==> src/rtl/fxp_add_rr_sched.sv <==
// Round-robin shared saturating Q(INT_W.FRAC_W) adder; accept->rsp_valid in 2 clk, 1 result/clk.
// Backpressure: rsp_ready low stalls S2, then S1; req_ready is zero whenever S1 cannot advance.
module fxp_add_rr_sched #(
  parameter int NREQ   = 4,
  parameter int INT_W  = 4,
  parameter int FRAC_W = 4,
  parameter int IDW    = 2,
  parameter int CNT_W  = 16
) (
  input  logic                             clk,
  input  logic                             rst,
  input  logic [NREQ-1:0]                  req_valid,
  output logic [NREQ-1:0]                  req_ready,
  input  logic [NREQ*(INT_W+FRAC_W)-1:0]   req_a,
  input  logic [NREQ*(INT_W+FRAC_W)-1:0]   req_b,
  output logic                             rsp_valid,
  input  logic                             rsp_ready,
  output logic [IDW-1:0]                   rsp_id,
  output logic [INT_W+FRAC_W-1:0]          rsp_sum,
  output logic                             rsp_ovf,
  output logic                             busy,
  output logic [CNT_W-1:0]                 ovf_cnt,
  output logic [CNT_W-1:0]                 xfer_cnt
);
  localparam int W = INT_W + FRAC_W;
  localparam logic [IDW:0] NREQ_L = (IDW+1)'(NREQ);

  logic           s1_v, s2_v, s2_ovf;
  logic [W-1:0]   s1_a, s1_b, s2_sum;
  logic [IDW-1:0] s1_id, s2_id, rr_ptr, sel_id, nxt_ptr;
  logic           adv1, adv2, found, acc;
  logic [NREQ-1:0] rot;
  logic [IDW:0]   ofs, wsum, np;
  logic [W:0]     sum_x;
  logic [W-1:0]   sum_sat;
  logic           ovf_x;

  assign adv2 = !s2_v || rsp_ready;
  assign adv1 = !s1_v || adv2;

  // Rotate so bit 0 is the requester at rr_ptr, then take the lowest set bit.
  always_comb begin
    rot   = NREQ'({req_valid, req_valid} >> rr_ptr);
    found = 1'b0;
    ofs   = '0;
    for (int k = 0; k < NREQ; k++) begin
      if (!found && rot[k]) begin
        found = 1'b1;
        ofs   = (IDW+1)'(k);
      end
    end
    wsum = {1'b0, rr_ptr} + ofs;
    if (wsum >= NREQ_L) wsum = wsum - NREQ_L;
    sel_id = wsum[IDW-1:0];
    np = {1'b0, sel_id} + (IDW+1)'(1);
    if (np >= NREQ_L) np = '0;
    nxt_ptr = np[IDW-1:0];
  end

  assign acc       = adv1 && rst && found;
  assign req_ready = acc ? (NREQ'(1) << sel_id) : '0;

  always_comb begin
    sum_x   = {s1_a[W-1], s1_a} + {s1_b[W-1], s1_b};
    ovf_x   = sum_x[W] != sum_x[W-1];
    sum_sat = sum_x[W-1:0];
    if (ovf_x) sum_sat = sum_x[W] ? {1'b1, {(W-1){1'b0}}} : {1'b0, {(W-1){1'b1}}};
  end

  always_ff @(posedge clk or negedge rst) begin
    if (!rst) begin
      s1_v     <= 1'b0;
      s1_a     <= '0;
      s1_b     <= '0;
      s1_id    <= '0;
      s2_v     <= 1'b0;
      s2_sum   <= '0;
      s2_ovf   <= 1'b0;
      s2_id    <= '0;
      rr_ptr   <= '0;
      ovf_cnt  <= '0;
      xfer_cnt <= '0;
    end else begin
      if (adv1) begin
        s1_v <= acc;
        if (acc) begin
          s1_a   <= req_a[sel_id*W +: W];
          s1_b   <= req_b[sel_id*W +: W];
          s1_id  <= sel_id;
          rr_ptr <= nxt_ptr;
        end
      end
      if (adv2) begin
        s2_v <= s1_v;
        if (s1_v) begin
          s2_sum <= sum_sat;
          s2_ovf <= ovf_x;
          s2_id  <= s1_id;
        end
      end
      if (s2_v && rsp_ready) begin
        xfer_cnt <= xfer_cnt + CNT_W'(1);
        if (s2_ovf && (ovf_cnt != {CNT_W{1'b1}})) ovf_cnt <= ovf_cnt + CNT_W'(1);
      end
    end
  end

  assign rsp_valid = s2_v;
  assign rsp_id    = s2_id;
  assign rsp_sum   = s2_sum;
  assign rsp_ovf   = s2_ovf;
  assign busy      = s1_v || s2_v;
endmodule

==> config.mk <==
export PLATFORM = ihp-sg13g2
export DESIGN_NAME = fxp_add_rr_sched
export DESIGN_NICKNAME = d
export VERILOG_FILES = /design/src/rtl/fxp_add_rr_sched.sv
export SDC_FILE = /design/constraint.sdc
export NUM_CORES = 1
export LEC_CHECK = 0
export BUFFER_PORTS_ARGS = -buffer_cell sg13g2_buf_2
export CAP_MARGIN = 20
export CORE_MARGIN = 20
export CORE_UTILIZATION = 35
export DETAILED_ROUTE_END_ITERATION = 8
export GPL_ROUTABILITY_DRIVEN = 0
export PLACE_DENSITY = 0.68
export SLEW_MARGIN = 20
export SYNTH_ARGS = -nofsm -noshare
export SYNTH_HDL_FRONTEND = slang
export SYNTH_SLANG_ARGS = --single-unit
==> constraint.sdc <==
create_clock -name clk -period 4.3 [get_ports clk]
set_input_delay 0.645 -clock clk [delete_from_list [all_inputs] [get_ports clk]]
set_output_delay 0.645 -clock clk [all_outputs]
set_load 0.01 [all_outputs]
# After elaboration in Yosys (flattened, before gate mapping)
# Index checks and enable logic that the tools add are counted.
dict set report totals {
  regBits 65
  input_bits 71
  output_inout_bits 49
  elab_cells 55
}
dict set report classes {
  addsub 6
  order_cmp 2
  eq_ne 2
  n_shift 4
  n_mux 12
  n_reduce_logical 18
}
# op n
set ops {}
lappend ops {{$shiftx A32 B6 Y8} 2}
lappend ops {{$add A16 B1 Y16 const B} 2}
lappend ops {{$mux W8} 2}
lappend ops {{$ne A16 B16 Y1 const B} 1}
lappend ops {{$add A8 B8 Y9} 1}
lappend ops {{$shr A8 B2 Y4} 1}
lappend ops {{$logic_and A1 B1 Y1} 7}
lappend ops {{$ge A3 B3 Y1 const B} 2}
lappend ops {{$mux W3} 2}
lappend ops {{$reduce_and A2 Y1} 3}
lappend ops {{$logic_not A1 Y1} 5}
lappend ops {{$mux W1} 5}
lappend ops {{$mux W2} 2}
lappend ops {{$mux W4} 1}
lappend ops {{$shl A1 B2 Y4 const A} 1}
lappend ops {{$add A2 B1 Y3 const B} 1}
lappend ops {{$add A2 B3 Y3} 1}
lappend ops {{$logic_or A1 B1 Y1} 3}
lappend ops {{$sub A2 B1 Y2 const B} 1}
lappend ops {{$ne A1 B1 Y1} 1}

# Depth between registers and ports, before layout
# Gate-level depths: netlist (run 1).
dict set report logic_depth {
  word_depth 17
  mapped_depth 10
  ltp_nobuf 7
}

# Least setup slack after synthesis (run 1)
# No wires, ideal clock.
dict set report synth_timing {
  kind {input -> output}
  start {in req_valid[3]}
  end {out req_ready[0]}
  arrival_time_ps 1489
  required_ps 3655
  path_slack_ps 2166
  path_stages 8
  n_path_buf 3
  path_cell_list {buf_1 or2_1 o21ai_1 nand2b_1 buf_1 buf_1 nor2b_1 nor2b_1}
}
dict set report synth_between {
  elab_chain_len 16
  word_cells_on_any_way 21
  cone_classes {add/sub: 2; order compare: 1; shift: 2; mux: 9; reduce/logical: 7}
}
# item line_no
set synth_lines {}
lappend synth_lines {{start: declaration} 12} ;# input logic [NREQ-1:0] req_valid,
lappend synth_lines {{$shr A8 B2 Y4 *} 43} ;# rot = NREQ'({req_valid, req_valid} >> rr_ptr);
lappend synth_lines {{$mux W1} 47} ;# if (!found && rot[k]) begin
lappend synth_lines {{$logic_not A1 Y1} 47}
lappend synth_lines {{$logic_and A1 B1 Y1} 47}
lappend synth_lines {{$mux W1} 47}
lappend synth_lines {{$logic_not A1 Y1} 47}
lappend synth_lines {{$logic_and A1 B1 Y1} 47}
lappend synth_lines {{$mux W1} 47}
lappend synth_lines {{$logic_not A1 Y1} 47}
lappend synth_lines {{$logic_and A1 B1 Y1} 47}
lappend synth_lines {{$mux W3} 47}
lappend synth_lines {{$add A2 B3 Y3} 52} ;# wsum = {1'b0, rr_ptr} + ofs;
lappend synth_lines {{$ge A3 B3 Y1 or $sub A2 B1 Y2 (tied branches)} 53} ;# if (wsum >= NREQ_L) wsum = wsum - NREQ_L;
lappend synth_lines {{$mux W2} 53}
lappend synth_lines {{$shl A1 B2 Y4} 61} ;# assign req_ready = acc ? (NREQ'(1) << sel_id) : '0;
lappend synth_lines {{$mux W4 *} 61}
lappend synth_lines {{end: declaration} 13} ;# output logic [NREQ-1:0] req_ready,
# Every way passes the cells marked *; elsewhere a longest branch is shown, timed or not.

# Worst setup path after layout (run 1)
dict set report layout_timing {
  start {in req_valid[2]}
  end {out req_ready[2]}
}
# The elaborated chain is that of the path after synthesis.

==> metrics.md, run 1 <==
| Metric | Value |
|---|---|
| Relative slew slack | `87.46%` |
| Fin Clk Skew | `0.003557 ns` |
| Family of cells with the greatest summed delay on the critical path | `buffers and inverters` |
| Power Internal | `0.001578 W` |
| Layout fillers | `1,033` |
| Total wire length after detailed routing | `between 10,000 and 15,000 um` |
| Warnings from Yosys | `1` |
| Number of antenna violations at the first check in global routing | `0` |
| Post-placement cell count | `503` |
| Length of routed Metal4 wiring | `~180 um` |
| Syn_nets | `444` |
| Die area | `just over 30,000 um2` |
| Number of sinks handled by clock tree synthesis | `65` |
| Combinational share of power | `between 20% and 30%` |
| Relative area change from synthesis to final layout | `25.61%` |
| Post-cts gate resize count | `0` |
| Final Cell Area | `8002 um2` |
| Clock Tree Root | `buf_4` |
| Hold bufs inserted after CTS | `0` |
| Tightest Hold Check Type | `reg -> reg` |
| Synth top area share | `49.99%` |
| Portion of total power attributed to the clock network | `22.2%` |
| Clock input transition at the sequential cells of the worst setup and hold paths | `0.03 ns` |
| Estimated wirelength of the detail-placed design | `11,130 um` |
| Number of standard-cell rows in the floorplan | `34` |
| IR drop worst, VDD | `5.659 mV` |
| Kind of start point of the critical path | `input port` |
| Portion of total power attributed to sequential cells | `53.5%` |
| Shortest period the worst path allows | `2.408 ns` |
| Final cell count without fillers | `535` |
| Total leakage power | `626.4 nW` |
| Post-synth top area cell | `dfrbpq_1` |
| Worst endpoint required time | `approximately 3.7 ns` |
| Utilization of the core after routing | `46.32%` |
| Top-level I/O count | `120` |
| Number of buffer and inverter stages on the critical path | `4` |
| Category of the worst setup path capture point | `output pin` |
| Power dissipated by switching net loads | `approximately 0.00054 W` |
| Wire length per cell after detailed routing | `roughly 25 um` |
| Clock insertion delay at the later pin of the skew report | `approximately 0.33 ns` |
| Most used cells in the layout excluding fill and tap cells | `buf_2, dfrbpq_1, nand2_1` |
| Final Hold Violating Endpoints | `0` |
| Via count of the routed design | `3,090` |
| Flop and latch count out of synthesis | `65` |
| Critical path data arrival time | `1.76 ns` |
| Worst-path maximum fanout | `8` |
| Largest stage delay, worst path | `0.29 ns` |
| Number of well taps | `0` |
| Number of setup violations in the final report | `0` |
| Post-CTS setup-driven buffer insertion count | `0` |
| Failing checks | `max-fanout violations` |
| Most common cell after layout, fill and taps aside | `buf_2` |
| Wire length the detailed router placed on Metal2 | `6252 um` |
| Share of the cycle needed by the critical path after routing | `56.00%` |
| Placed inst area | `7528 um2` |
| Avg Vias per Cell | `5.776` |
| Ordered list of cells on the worst path | `buf_2 -> inv_1 -> nor2_1 -> a221oi_1 -> o21ai_1 -> buf_1 -> and2_1 -> buf_2` |
| Number of routed nets with antenna violations | `0` |
| Initial core utilization | `36.88%` |
| Proportion of layout cells with a drive suffix above 1 | `25.79%` |
| Quantity of I/O buffers inserted on ports | `119` |
| Number of global-route vias before repair | `3,389` |
| Maximum operating frequency | `415.3 MHz` |
| DR WL Metal3 | `about 7100 um` |
| Clock H-tree levels | `4` |
| Cts bufs inserted | `17` |
| Router iterations before antenna repair | `4` |
| Switching Share | `between 20% and 30%` |
| Leading post-synthesis cells by cell area | `dfrbpq_1, xnor2_1, mux2_1, nand2_1, a221oi_1` |
| Number of nets in the layout | `just under 600` |
| Average instance area after synthesis | `17.08 um2` |
| Cell type with the highest occurrence count on the critical path | `buf_2` |
| Library cell contributing the largest single delay on the critical path | `o21ai_1` |
| Core footprint | `17,270 um2` |
| Instance count on the critical path | `8` |
| Max-fanout violation count | `1` |
| Top Metal Used | `Metal5` |
| Synthesized netlist cell count | `~370` |
| Total routing resource utilization after global routing | `between 6 and 7%` |
| Number of slew-limit violations in the final report | `0` |
| Hold path cells | `1` |
| Distinct cell type count of the synthesized netlist | `26` |
| DRC | `0` |
| First-pass GRT wire length | `between 20,000 and 25,000 um` |
| Critical path class | `in -> out` |
| Die height | `~170 um` |
| Proportion of synthesized chip area in sequential cells | `between 40% and 50%` |
| Setup TNS | `0 ns` |
| Length in cells of the worst reg-to-reg path | `9` |
| Worst-Margin Slew | `roughly 0.31 ns` |
| Residual overflow from global routing | `0` |
| ANT cells | `0` |
| Setup repair after global routing missed its margin | `false` |
| Largest net degree at the start of global routing | `17` |
| Drt first-iter violations | `111` |
| Power density over the cells | `264.4 nW/um2` |
| Summed instance area of the synthesized netlist | `6370 um2` |
| Status | `finished, violations left` |
| Worst hold slack | `0.2835 ns` |
| Clock Path Buffers | `2` |
| CTS tree | `done` |
| Maximum Capacitance Violations | `0` |
| Die X | `174.9 um` |
==> per-stage QoR <==
stage                     total power [W]  setup WS [ns]
after global routing             0.002239          1.770
after CTS                        0.002141          1.874
after floorplan                  0.001455          2.166
final                            0.002116          1.892
after global placement           0.001648          1.968
after detailed placement         0.001665          1.877
==> final cells by class <==
class	count	area [um2]	share of cell area, %
clock buffer	17	391.9	4.898
clock inverter	15	81.65	1.020
inverter	15	81.65	1.020
multi-input combinational	277	2987	37.32
sequential	65	3184	39.80
timing repair buffer	146	1276	15.94
==> Yosys cell counts, drive strengths merged <==
| cell type | count |
|---|---|
| nor2 | 20 |
| o21ai | 26 |
| and2 | 9 |
| buf | 16 |
| a21oi | 16 |
| and3 | 3 |
| xor2 | 14 |
| nand3 | 13 |
| nor2b | 22 |
| nor4 | 1 |
| nor3 | 5 |
| nand2 | 45 |
| nand2b | 7 |
| a221oi | 20 |
| dfrbpq | 65 |
| a22oi | 12 |
| a21o | 5 |
| xnor2 | 27 |
| and4 | 1 |
| nand3b | 1 |
| inv | 15 |
| nand4 | 5 |
| mux2 | 19 |
| or2 | 6 |
==> routing by layer <==
metal   vias up  track usage (%)
Metal3       57            11.53
Metal4       11                0
Metal2     1366            13.01
Metal1     1656                -
Metal5        -                0
==> power by group through the flow <==
stage	clock network [W]	logic, W	registers, W
2_1_floorplan	0	0.000320	0.00114
3_3_place_gp	0	0.000512	0.00114
3_5_place_dp	0	0.000524	0.00114
4_1_cts	0.000481	0.000526	0.00113
5_1_grt	0.000506	0.000582	0.00115
6_report	0.000469	0.000516	0.00113
==> kinds of logic (layout without fill, tap and decap cells) <==
kind of cell              count (synthesis)  in the layout  synth area share [%]
and+or+nand+nor                         138            138                 18.46
AOI/OAI and AO/OA                        79             79                 13.67
DFF                                      65             65                 49.99
xor gates and xnor gates                 41             41                 9.343
buffers and inverters                    31            193                 3.133
muxes                                    19             19                 5.412
==> registers in the layout, indices dropped and copies added (netlist names), 2 cells and up <==
signal,cells
rr_ptr,2
xfer_cnt,16
s1_a,8
rsp_id,2
s1_b,8
ovf_cnt,16
rsp_sum,8
s1_id,2
==> worst paths after layout <==
| kind | slack, ns | to | startpoint |
|---|---|---|---|
| setup reg to reg | 2.38 | s1_a[4] | rr_ptr[0] |
| hold / removal | 0.28 | xfer_cnt[15] | xfer_cnt[15] |
| min in group asynchronous | 0.57 | xfer_cnt[13] | rst |
| setup / recovery | 1.89 | req_ready[2] | req_valid[2] |
| max in group asynchronous | 2.78 | s1_a[4] | rst |
| hold reg to reg | 0.28 | xfer_cnt[15] | xfer_cnt[15] |
Power figures use the tool's default switching activity.
==> run 2, diff against run 1 <==
- clock period: 4.3 -> 2.23 ns (I/O delays scaled with it)
==> run 2 against run 1 <==
  * The flow still finishes with violations (max-fanout violations)
  * Flip-flop and latch count unchanged
  * Clock power up 93%
  * Critical path type is now reg -> out
  * Via count grew 0.84%
  * Combinational power up 96%
  * Final area up 0.27%
  * Global-route usage about the same
  * Worst setup slack got worse by 1.7 ns
  * Clock skew is 0.00065 ns lower
  * Sequential power grew 93%
  * Critical path depth did not move
  * Final cell count up 0.37%
  * Critical endpoint unchanged
==> metrics.md, run 2 (synthesis gave the netlist of run 1 again) <==
| Metric | Value |
|---|---|
| Most used cells in the layout excluding fill and tap cells | `buf_2, dfrbpq_1, nand2_1` |
| Number of sinks handled by clock tree synthesis | `65` |
| Die height | `approximately 170 um` |
| Status | `finished, violations left` |
| Setup repair after global routing missed its margin | `false` |
| Clock Tree Root | `buf_4` |
| IR drop worst, VDD | `about 6.5 mV` |
| Category of the worst setup path capture point | `output pin` |
| Top-level I/O count | `120` |
| Core footprint | `17,270 um2` |
| Metal2 layer usage reported by global route | `12.80%` |
| GRT Metal3 Usage | `approximately an eighth` |
| Power density over the cells | `approximately 510 nW/um2` |
| Critical path data arrival time | `1.70 ns` |
| First-pass GRT wire length | `21,460 um` |
| Largest registers ranked by flip-flop count | `ovf_cnt x16, xfer_cnt x16` |
| Quantity of I/O buffers inserted on ports | `119` |
| Number of slew-limit violations in the final report | `0` |
| Maximum Capacitance Violations | `0` |
| Fin Clk Skew | `approximately 0.0029 ns` |
| DRC | `0` |
| Worst-Margin Slew | `0.4849 ns` |
| Failing checks | `max-fanout violations` |
| Total routing resource utilization after global routing | `under 10%` |
| Largest stage delay, worst path | `0.41 ns` |
| Hold bufs inserted after CTS | `0` |
| Number of standard-cell rows in the floorplan | `34` |
| Kind of start point of the critical path | `register` |
| Number of setup violations in the final report | `0` |
| Utilization of the core after routing | `46.45%` |
| Final cell count without fillers | `around 540` |
| Shortest period the worst path allows | `2.036 ns` |
| Layout fillers | `just over 1,000` |
| Max-fanout violation count | `1` |
| Worst hold slack | `~0.23 ns` |
| Library cell contributing the largest single delay on the critical path | `o21ai_1` |
| Critical path class | `reg -> out` |
| Grt peak-use layer | `Metal2` |
| Worst endpoint required time | `1.90 ns` |
| Die X | `174.9 um` |
| Post-cts gate resize count | `0` |
| Clock H-tree levels | `4` |
| Post-placement cell count | `505` |
| Most common cell after layout, fill and taps aside | `buf_2` |
| Initial core utilization | `36.88%` |
| Number of nets in the layout | `between 500 and 600` |
| Die area | `30,590 um2` |
| Number of well taps | `0` |
| Via count of the routed design | `3,116` |
| Proportion of layout cells with a drive suffix above 1 | `25.88%` |
| Clock Path Buffers | `2` |
| Drt first-iter violations | `between 100 and 150` |
| Clock insertion delay at the later pin of the skew report | `0.33 ns` |
| Total leakage power | `623.3 nW` |
| Post-CTS setup-driven buffer insertion count | `0` |
| Residual overflow from global routing | `0` |
| Number of global-route vias before repair | `3,339` |
| Clock input transition at the sequential cells of the worst setup and hold paths | `0.03 ns` |
| Wire length per cell after detailed routing | `around 25 um` |
| Relative area change from synthesis to final layout | `25.95%` |
| Router iterations before antenna repair | `4` |
| Maximum operating frequency | `around 490 MHz` |
| Avg Vias per Cell | `5.803` |
| Relative slew slack | `about four fifths` |
| Worst-path maximum fanout | `8` |
| ANT cells | `0` |
| Share of the cycle needed by the critical path after routing | `between 90 and 100%` |
| Cts bufs inserted | `17` |
| Number of antenna violations at the first check in global routing | `0` |
| CTS tree | `done` |
| Largest net degree at the start of global routing | `17` |
| Estimated wirelength of the detail-placed design | `11,130 um` |
| Tightest Hold Check Type | `in -> reg` |
| Setup TNS | `0 ns` |
| Total wire length after detailed routing | `13,590 um` |
| Ordered list of cells on the worst path | `buf_1 -> nor2_1 -> nor2_1 -> a221oi_1 -> o21ai_1 -> buf_1 -> and2_1 -> buf_2` |
| Metal4 track demand over resource in global routing | `0%` |
| Final Hold Violating Endpoints | `0` |
| Number of routed nets with antenna violations | `0` |
## run 2: final cells by class
type	count	area (um2)	share of cell area [%]
clock buffer	17	391.9	4.885
sequential	65	3184	39.69
timing repair buffer	148	1297	16.17
multi-input combinational	277	2987	37.22
inverter	15	81.65	1.018
clock inverter	15	81.65	1.018
## run 2: where the power goes
group	total, W	switching (W)	internal (W)
Combinational	0.00101	0.000516	0.000492
Clock	0.000905	0.000345	0.000559
Sequential	0.00218	0.000180	0.00200
## run 2: worst max-delay path, delay by kind of cell, from the launching register on
kind | cells | cell delay (ns)
flip-flops | 1 | 0.21
AO/OA/AOI/OAI | 2 | 0.46
buffers and inverters | 3 | 0.46
AND/OR/NAND/NOR | 3 | 0.25
## run 2: final timing paths
path / start / endpoint / slack [ns] / depth (start not counted)
worst min-delay path: rsp_ready / xfer_cnt[0] / 0.23 / 3
worst max-delay path: rr_ptr[1] / req_ready[2] / 0.19 / 8
max in group asynchronous: rst / ovf_cnt[3] / 1.11 / 5
worst max register to register: rr_ptr[1] / s1_a[5] / 0.49 / 9
min in group asynchronous: rst / rsp_sum[7] / 0.25 / 1
worst min register to register: xfer_cnt[15] / xfer_cnt[15] / 0.28 / 1
## run 2: through the flow
stage               worst slack, ns  power [W]  instance area [um2]
floorplan                    0.7166   0.002806                 6370
global placement             0.4414   0.003183                 7550
detailed placement           0.3462   0.003217                 7550
CTS                          0.1782   0.004136                 8023
global route                0.04386   0.004334                 8023
finish                       0.1940   0.004091                 8023
## run 2: layer usage
layer   wire (um)  vias up
Metal1          -     1664
Metal4         89        0
Metal3       7211       29
Metal2       6284     1423
Metal5          0        -
==> run 3, diff against run 2 <==
- ABC_AREA: default -> 1
- CTS_BUF_LIST: default -> sg13g2_buf_16
- PLACE_DENSITY: 0.68 -> 0.67
==> run 3 against run 2 <==
  * The run still ends with max-fanout violations unresolved
  * Clock power increased by 71%
  * Critical path depth increased by 4
  * Sequential power increased by 6%
  * Final area increased by 9.0%
  * Fmax increased by 1.4%
  * Via count increased by 11%
  * Worst setup slack improved by 0.029 ns
  * Utilization decreased by 0.27 points
  * Sequential share of layout area decreased by 3.3 points
  * Synthesized cell count increased by 28%
  * Clock skew increased by 0.015 ns
  * Synthesized area increased by 6.7%
  * Critical path type unchanged
  * Highest routed layer is now Metal5
==> metrics.md, run 3 <==
| Metric | Value |
|---|---|
| Tightest Hold Check Type | `reg -> reg` |
| Number of nets in the layout | `703` |
| Avg Vias per Cell | `5.377` |
| Proportion of layout cells with a drive suffix above 1 | `23.88%` |
| Wire length per cell after detailed routing | `roughly 23 um` |
| Share of the cycle needed by the critical path after routing | `approximately 90%` |
| Distinct cell type count of the synthesized netlist | `26` |
| Cts bufs inserted | `17` |
| Syn_nets | `548` |
| Worst hold start | `xfer_cnt[15]` |
| Worst R2R End | `ovf_cnt[8]` |
| Initial core utilization | `35.89%` |
| Area occupied by registers | `3184 um2` |
| CTS tree | `done` |
| Relative slew slack | `just under 90%` |
| Die area | `32,170 um2` |
| Drt first-iter violations | `165` |
| Flop and latch count out of synthesis | `65` |
| Estimated wirelength of the detail-placed design | `about 12,000 um` |
| Post-cts gate resize count | `0` |
| Via count of the routed design | `3,468` |
| Largest net degree at the start of global routing | `17` |
| Number of global-route vias before repair | `approximately 3,600` |
| Worst endpoint required time | `about 1.9 ns` |
| Maximum operating frequency | `498.2 MHz` |
| Relative area change from synthesis to final layout | `28.66%` |
| Synthesized netlist cell count | `477` |
| Clock Path Buffers | `2` |
| Status | `finished, violations left` |
| Critical path data arrival time | `1.67 ns` |
| Most common cell after layout, fill and taps aside | `buf_2` |
| Residual overflow from global routing | `0` |
| Post-placement cell count | `613` |
| Multi-input logic area | `3215 um2` |
| Top-level I/O count | `120` |
| Average instance area after synthesis | `14.25 um2` |
| Clock insertion delay at the later pin of the skew report | `0.22 ns` |
| Post-CTS setup-driven buffer insertion count | `0` |
| Hold path cells | `1` |
| DRC | `0` |
| Warnings from Yosys | `1` |
| Final Hold Violating Endpoints | `0` |
| Failing checks | `max-fanout violations` |
| Worst-Margin Slew | `0.3174 ns` |
| Layout fillers | `roughly 1,200` |
| Category of the worst setup path capture point | `output pin` |
| Hold bufs inserted after CTS | `0` |
| Cell type with the highest occurrence count on the critical path | `nand2_1` |
| Library cell contributing the largest single delay on the critical path | `dfrbpq_1` |
| Flip-flop cell with the highest count after synthesis | `dfrbpq_1` |
| Post-layout power | `0.005915 W` |
| Router iterations before antenna repair | `4` |
| Synth top area share | `between 40 and 50%` |
| Worst reg-to-reg setup slack | `between 0.2 and 0.3 ns` |
| Largest stage delay, worst path | `0.26 ns` |
| Largest registers ranked by flip-flop count | `ovf_cnt x16, xfer_cnt x16` |
| Critical path class | `reg -> out` |
| ANT cells | `0` |
| IR drop worst, VDD | `6.653 mV` |
| Hold Crit Endpoint | `xfer_cnt[15]` |
| Most used cells in the layout excluding fill and tap cells | `buf_2, nand2_1, nor2_1` |
| Die height | `~180 um` |
| Total leakage power | `692.1 nW` |
| Power density over the cells | `676.2 nW/um2` |
| Die X | `179.4 um` |
| Total routing resource utilization after global routing | `between 6 and 7%` |
| Placed inst area | `around 8000 um2` |
| Ordered list of cells on the worst path | `inv_2 -> o21ai_1 -> nand2_1 -> o21ai_1 -> and2_1 -> nand2_1 -> nand2_1 -> nand2_1 -> nand2_1 -> nand2_1 -> nor2_1 -> buf_2` |
| Max-fanout violation count | `1` |
| Reg2reg start | `ovf_cnt[0]` |
| Number of standard-cell rows in the floorplan | `36` |
| Length in cells of the worst reg-to-reg path | `13` |
| Number of setup violations in the final report | `0` |
| First-pass GRT wire length | `~23,000 um` |
| Maximum Capacitance Violations | `0` |
| Proportion of synthesized chip area in sequential cells | `46.84%` |
| Setup TNS | `0 ns` |
| Number of antenna violations at the first check in global routing | `0` |
| Final cell count without fillers | `645` |
| Fin Clk Skew | `roughly 0.018 ns` |
| Kind of start point of the critical path | `register` |
| Top cells by instance count after synthesis | `nand2_1, nor2_1, dfrbpq_1` |
| Final Cell Area | `between 8000 and 9000 um2` |
| Number of routed nets with antenna violations | `0` |
| Clock H-tree levels | `4` |
| Shortest period the worst path allows | `2.007 ns` |
| Setup repair after global routing missed its margin | `false` |
| Number of well taps | `0` |
| Quantity of I/O buffers inserted on ports | `approximately 120` |
| Total wire length after detailed routing | `14,580 um` |
| Clock input transition at the sequential cells of the worst setup and hold paths | `0.02 ns` |
| Worst-path maximum fanout | `8` |
| Most frequent cell after synthesis | `nand2_1` |
| Core footprint | `18,940 um2` |
| Summed instance area of the synthesized netlist | `about 6800 um2` |
| Leading post-synthesis cells by cell area | `dfrbpq_1, nand2_1, nor2_1, nand3_1, xor2_1` |
| Number of sinks handled by clock tree synthesis | `65` |
| Post-synth top area cell | `dfrbpq_1` |
| Utilization of the core after routing | `46.18%` |
| Number of slew-limit violations in the final report | `0` |
| Clock Tree Root | `buf_16` |
==> run 3: cell count changes in the layout (fill, tap and decap cells not counted), moves of 6 or more <==
| cell | change |
|---|---|
| xnor2_1 | -11 |
| a221oi_1 | -20 |
| inv_1 | +9 |
| nand3_1 | +48 |
| or2_1 | -6 |
| a22oi_1 | -12 |
| nor2b_1 | -16 |
| buf_1 | +7 |
| nand2_1 | +71 |
| and2_1 | -6 |
| nor2_1 | +59 |
| buf_16 | +17 |
| mux2_1 | -18 |
| buf_8 | -16 |
==> run 3: metal layers <==
layer,wire (um),GRT usage (%),vias to the layer above
Metal1,-,-,1905
Metal4,356,0.07105,2
Metal5,2,0,-
Metal2,6854,14.07,1495
Metal3,7367,11.28,66
==> run 3: stage by stage <==
step	setup WS, ns	hold slack (ns)
final	0.2229	0.2736
after global routing	0.01812	0.2943
after floorplan	0.5878	0.2686
after detailed placement	0.2382	0.2715
after CTS	0.1443	0.2772
after global placement	0.3248	0.2705
==> run 3: cells by family (layout without fill, tap and decap cells) <==
logic type	Yosys count	after routing	share of synthesized area (%)
AOI/OAI and AO/OA	42	42	5.845
xor gates and xnor gates	35	35	7.473
buffers and inverters	46	214	5.871
DFF	65	65	46.84
muxes	1	1	0.2669
and+or+nand+nor	288	288	33.71
==> run 3: worst max-delay path by stage <==
stage	startpoint	to	cells past startpoint
after floorplan	req_valid[2]	req_ready[2]	13
after global placement	req_valid[0]	s1_b[4]	17
after detailed placement	req_valid[2]	s1_b[4]	17
after CTS	rr_ptr[0]	req_ready[2]	13
after global routing	rr_ptr[0]	req_ready[2]	12
final	rr_ptr[0]	req_ready[2]	12
==> run 3: area by class of cell <==
class	count	share of cell area, %
clock buffer	17	8.816
clock inverter	15	0.9334
inverter	27	1.742
multi-input combinational	366	36.76
sequential	65	36.40
timing repair buffer	155	15.35
==> run 3: power breakdown <==
group	total [W]	switching, W	internal (W)
clock	0.00155	0.000429	0.00112
combinational	0.00206	0.00122	0.000835
sequential	0.00231	0.000197	0.00211
total	0.00591	0.00185	0.00407
==> run 3: critical path, delay by kind of cell (launching register included) <==
kind                   cells  cell delay, ns
AO/OA/AOI/OAI              2            0.23
buffers and inverters      2            0.20
flip-flops                 1            0.26
AND/OR/NAND/NOR            8            0.78
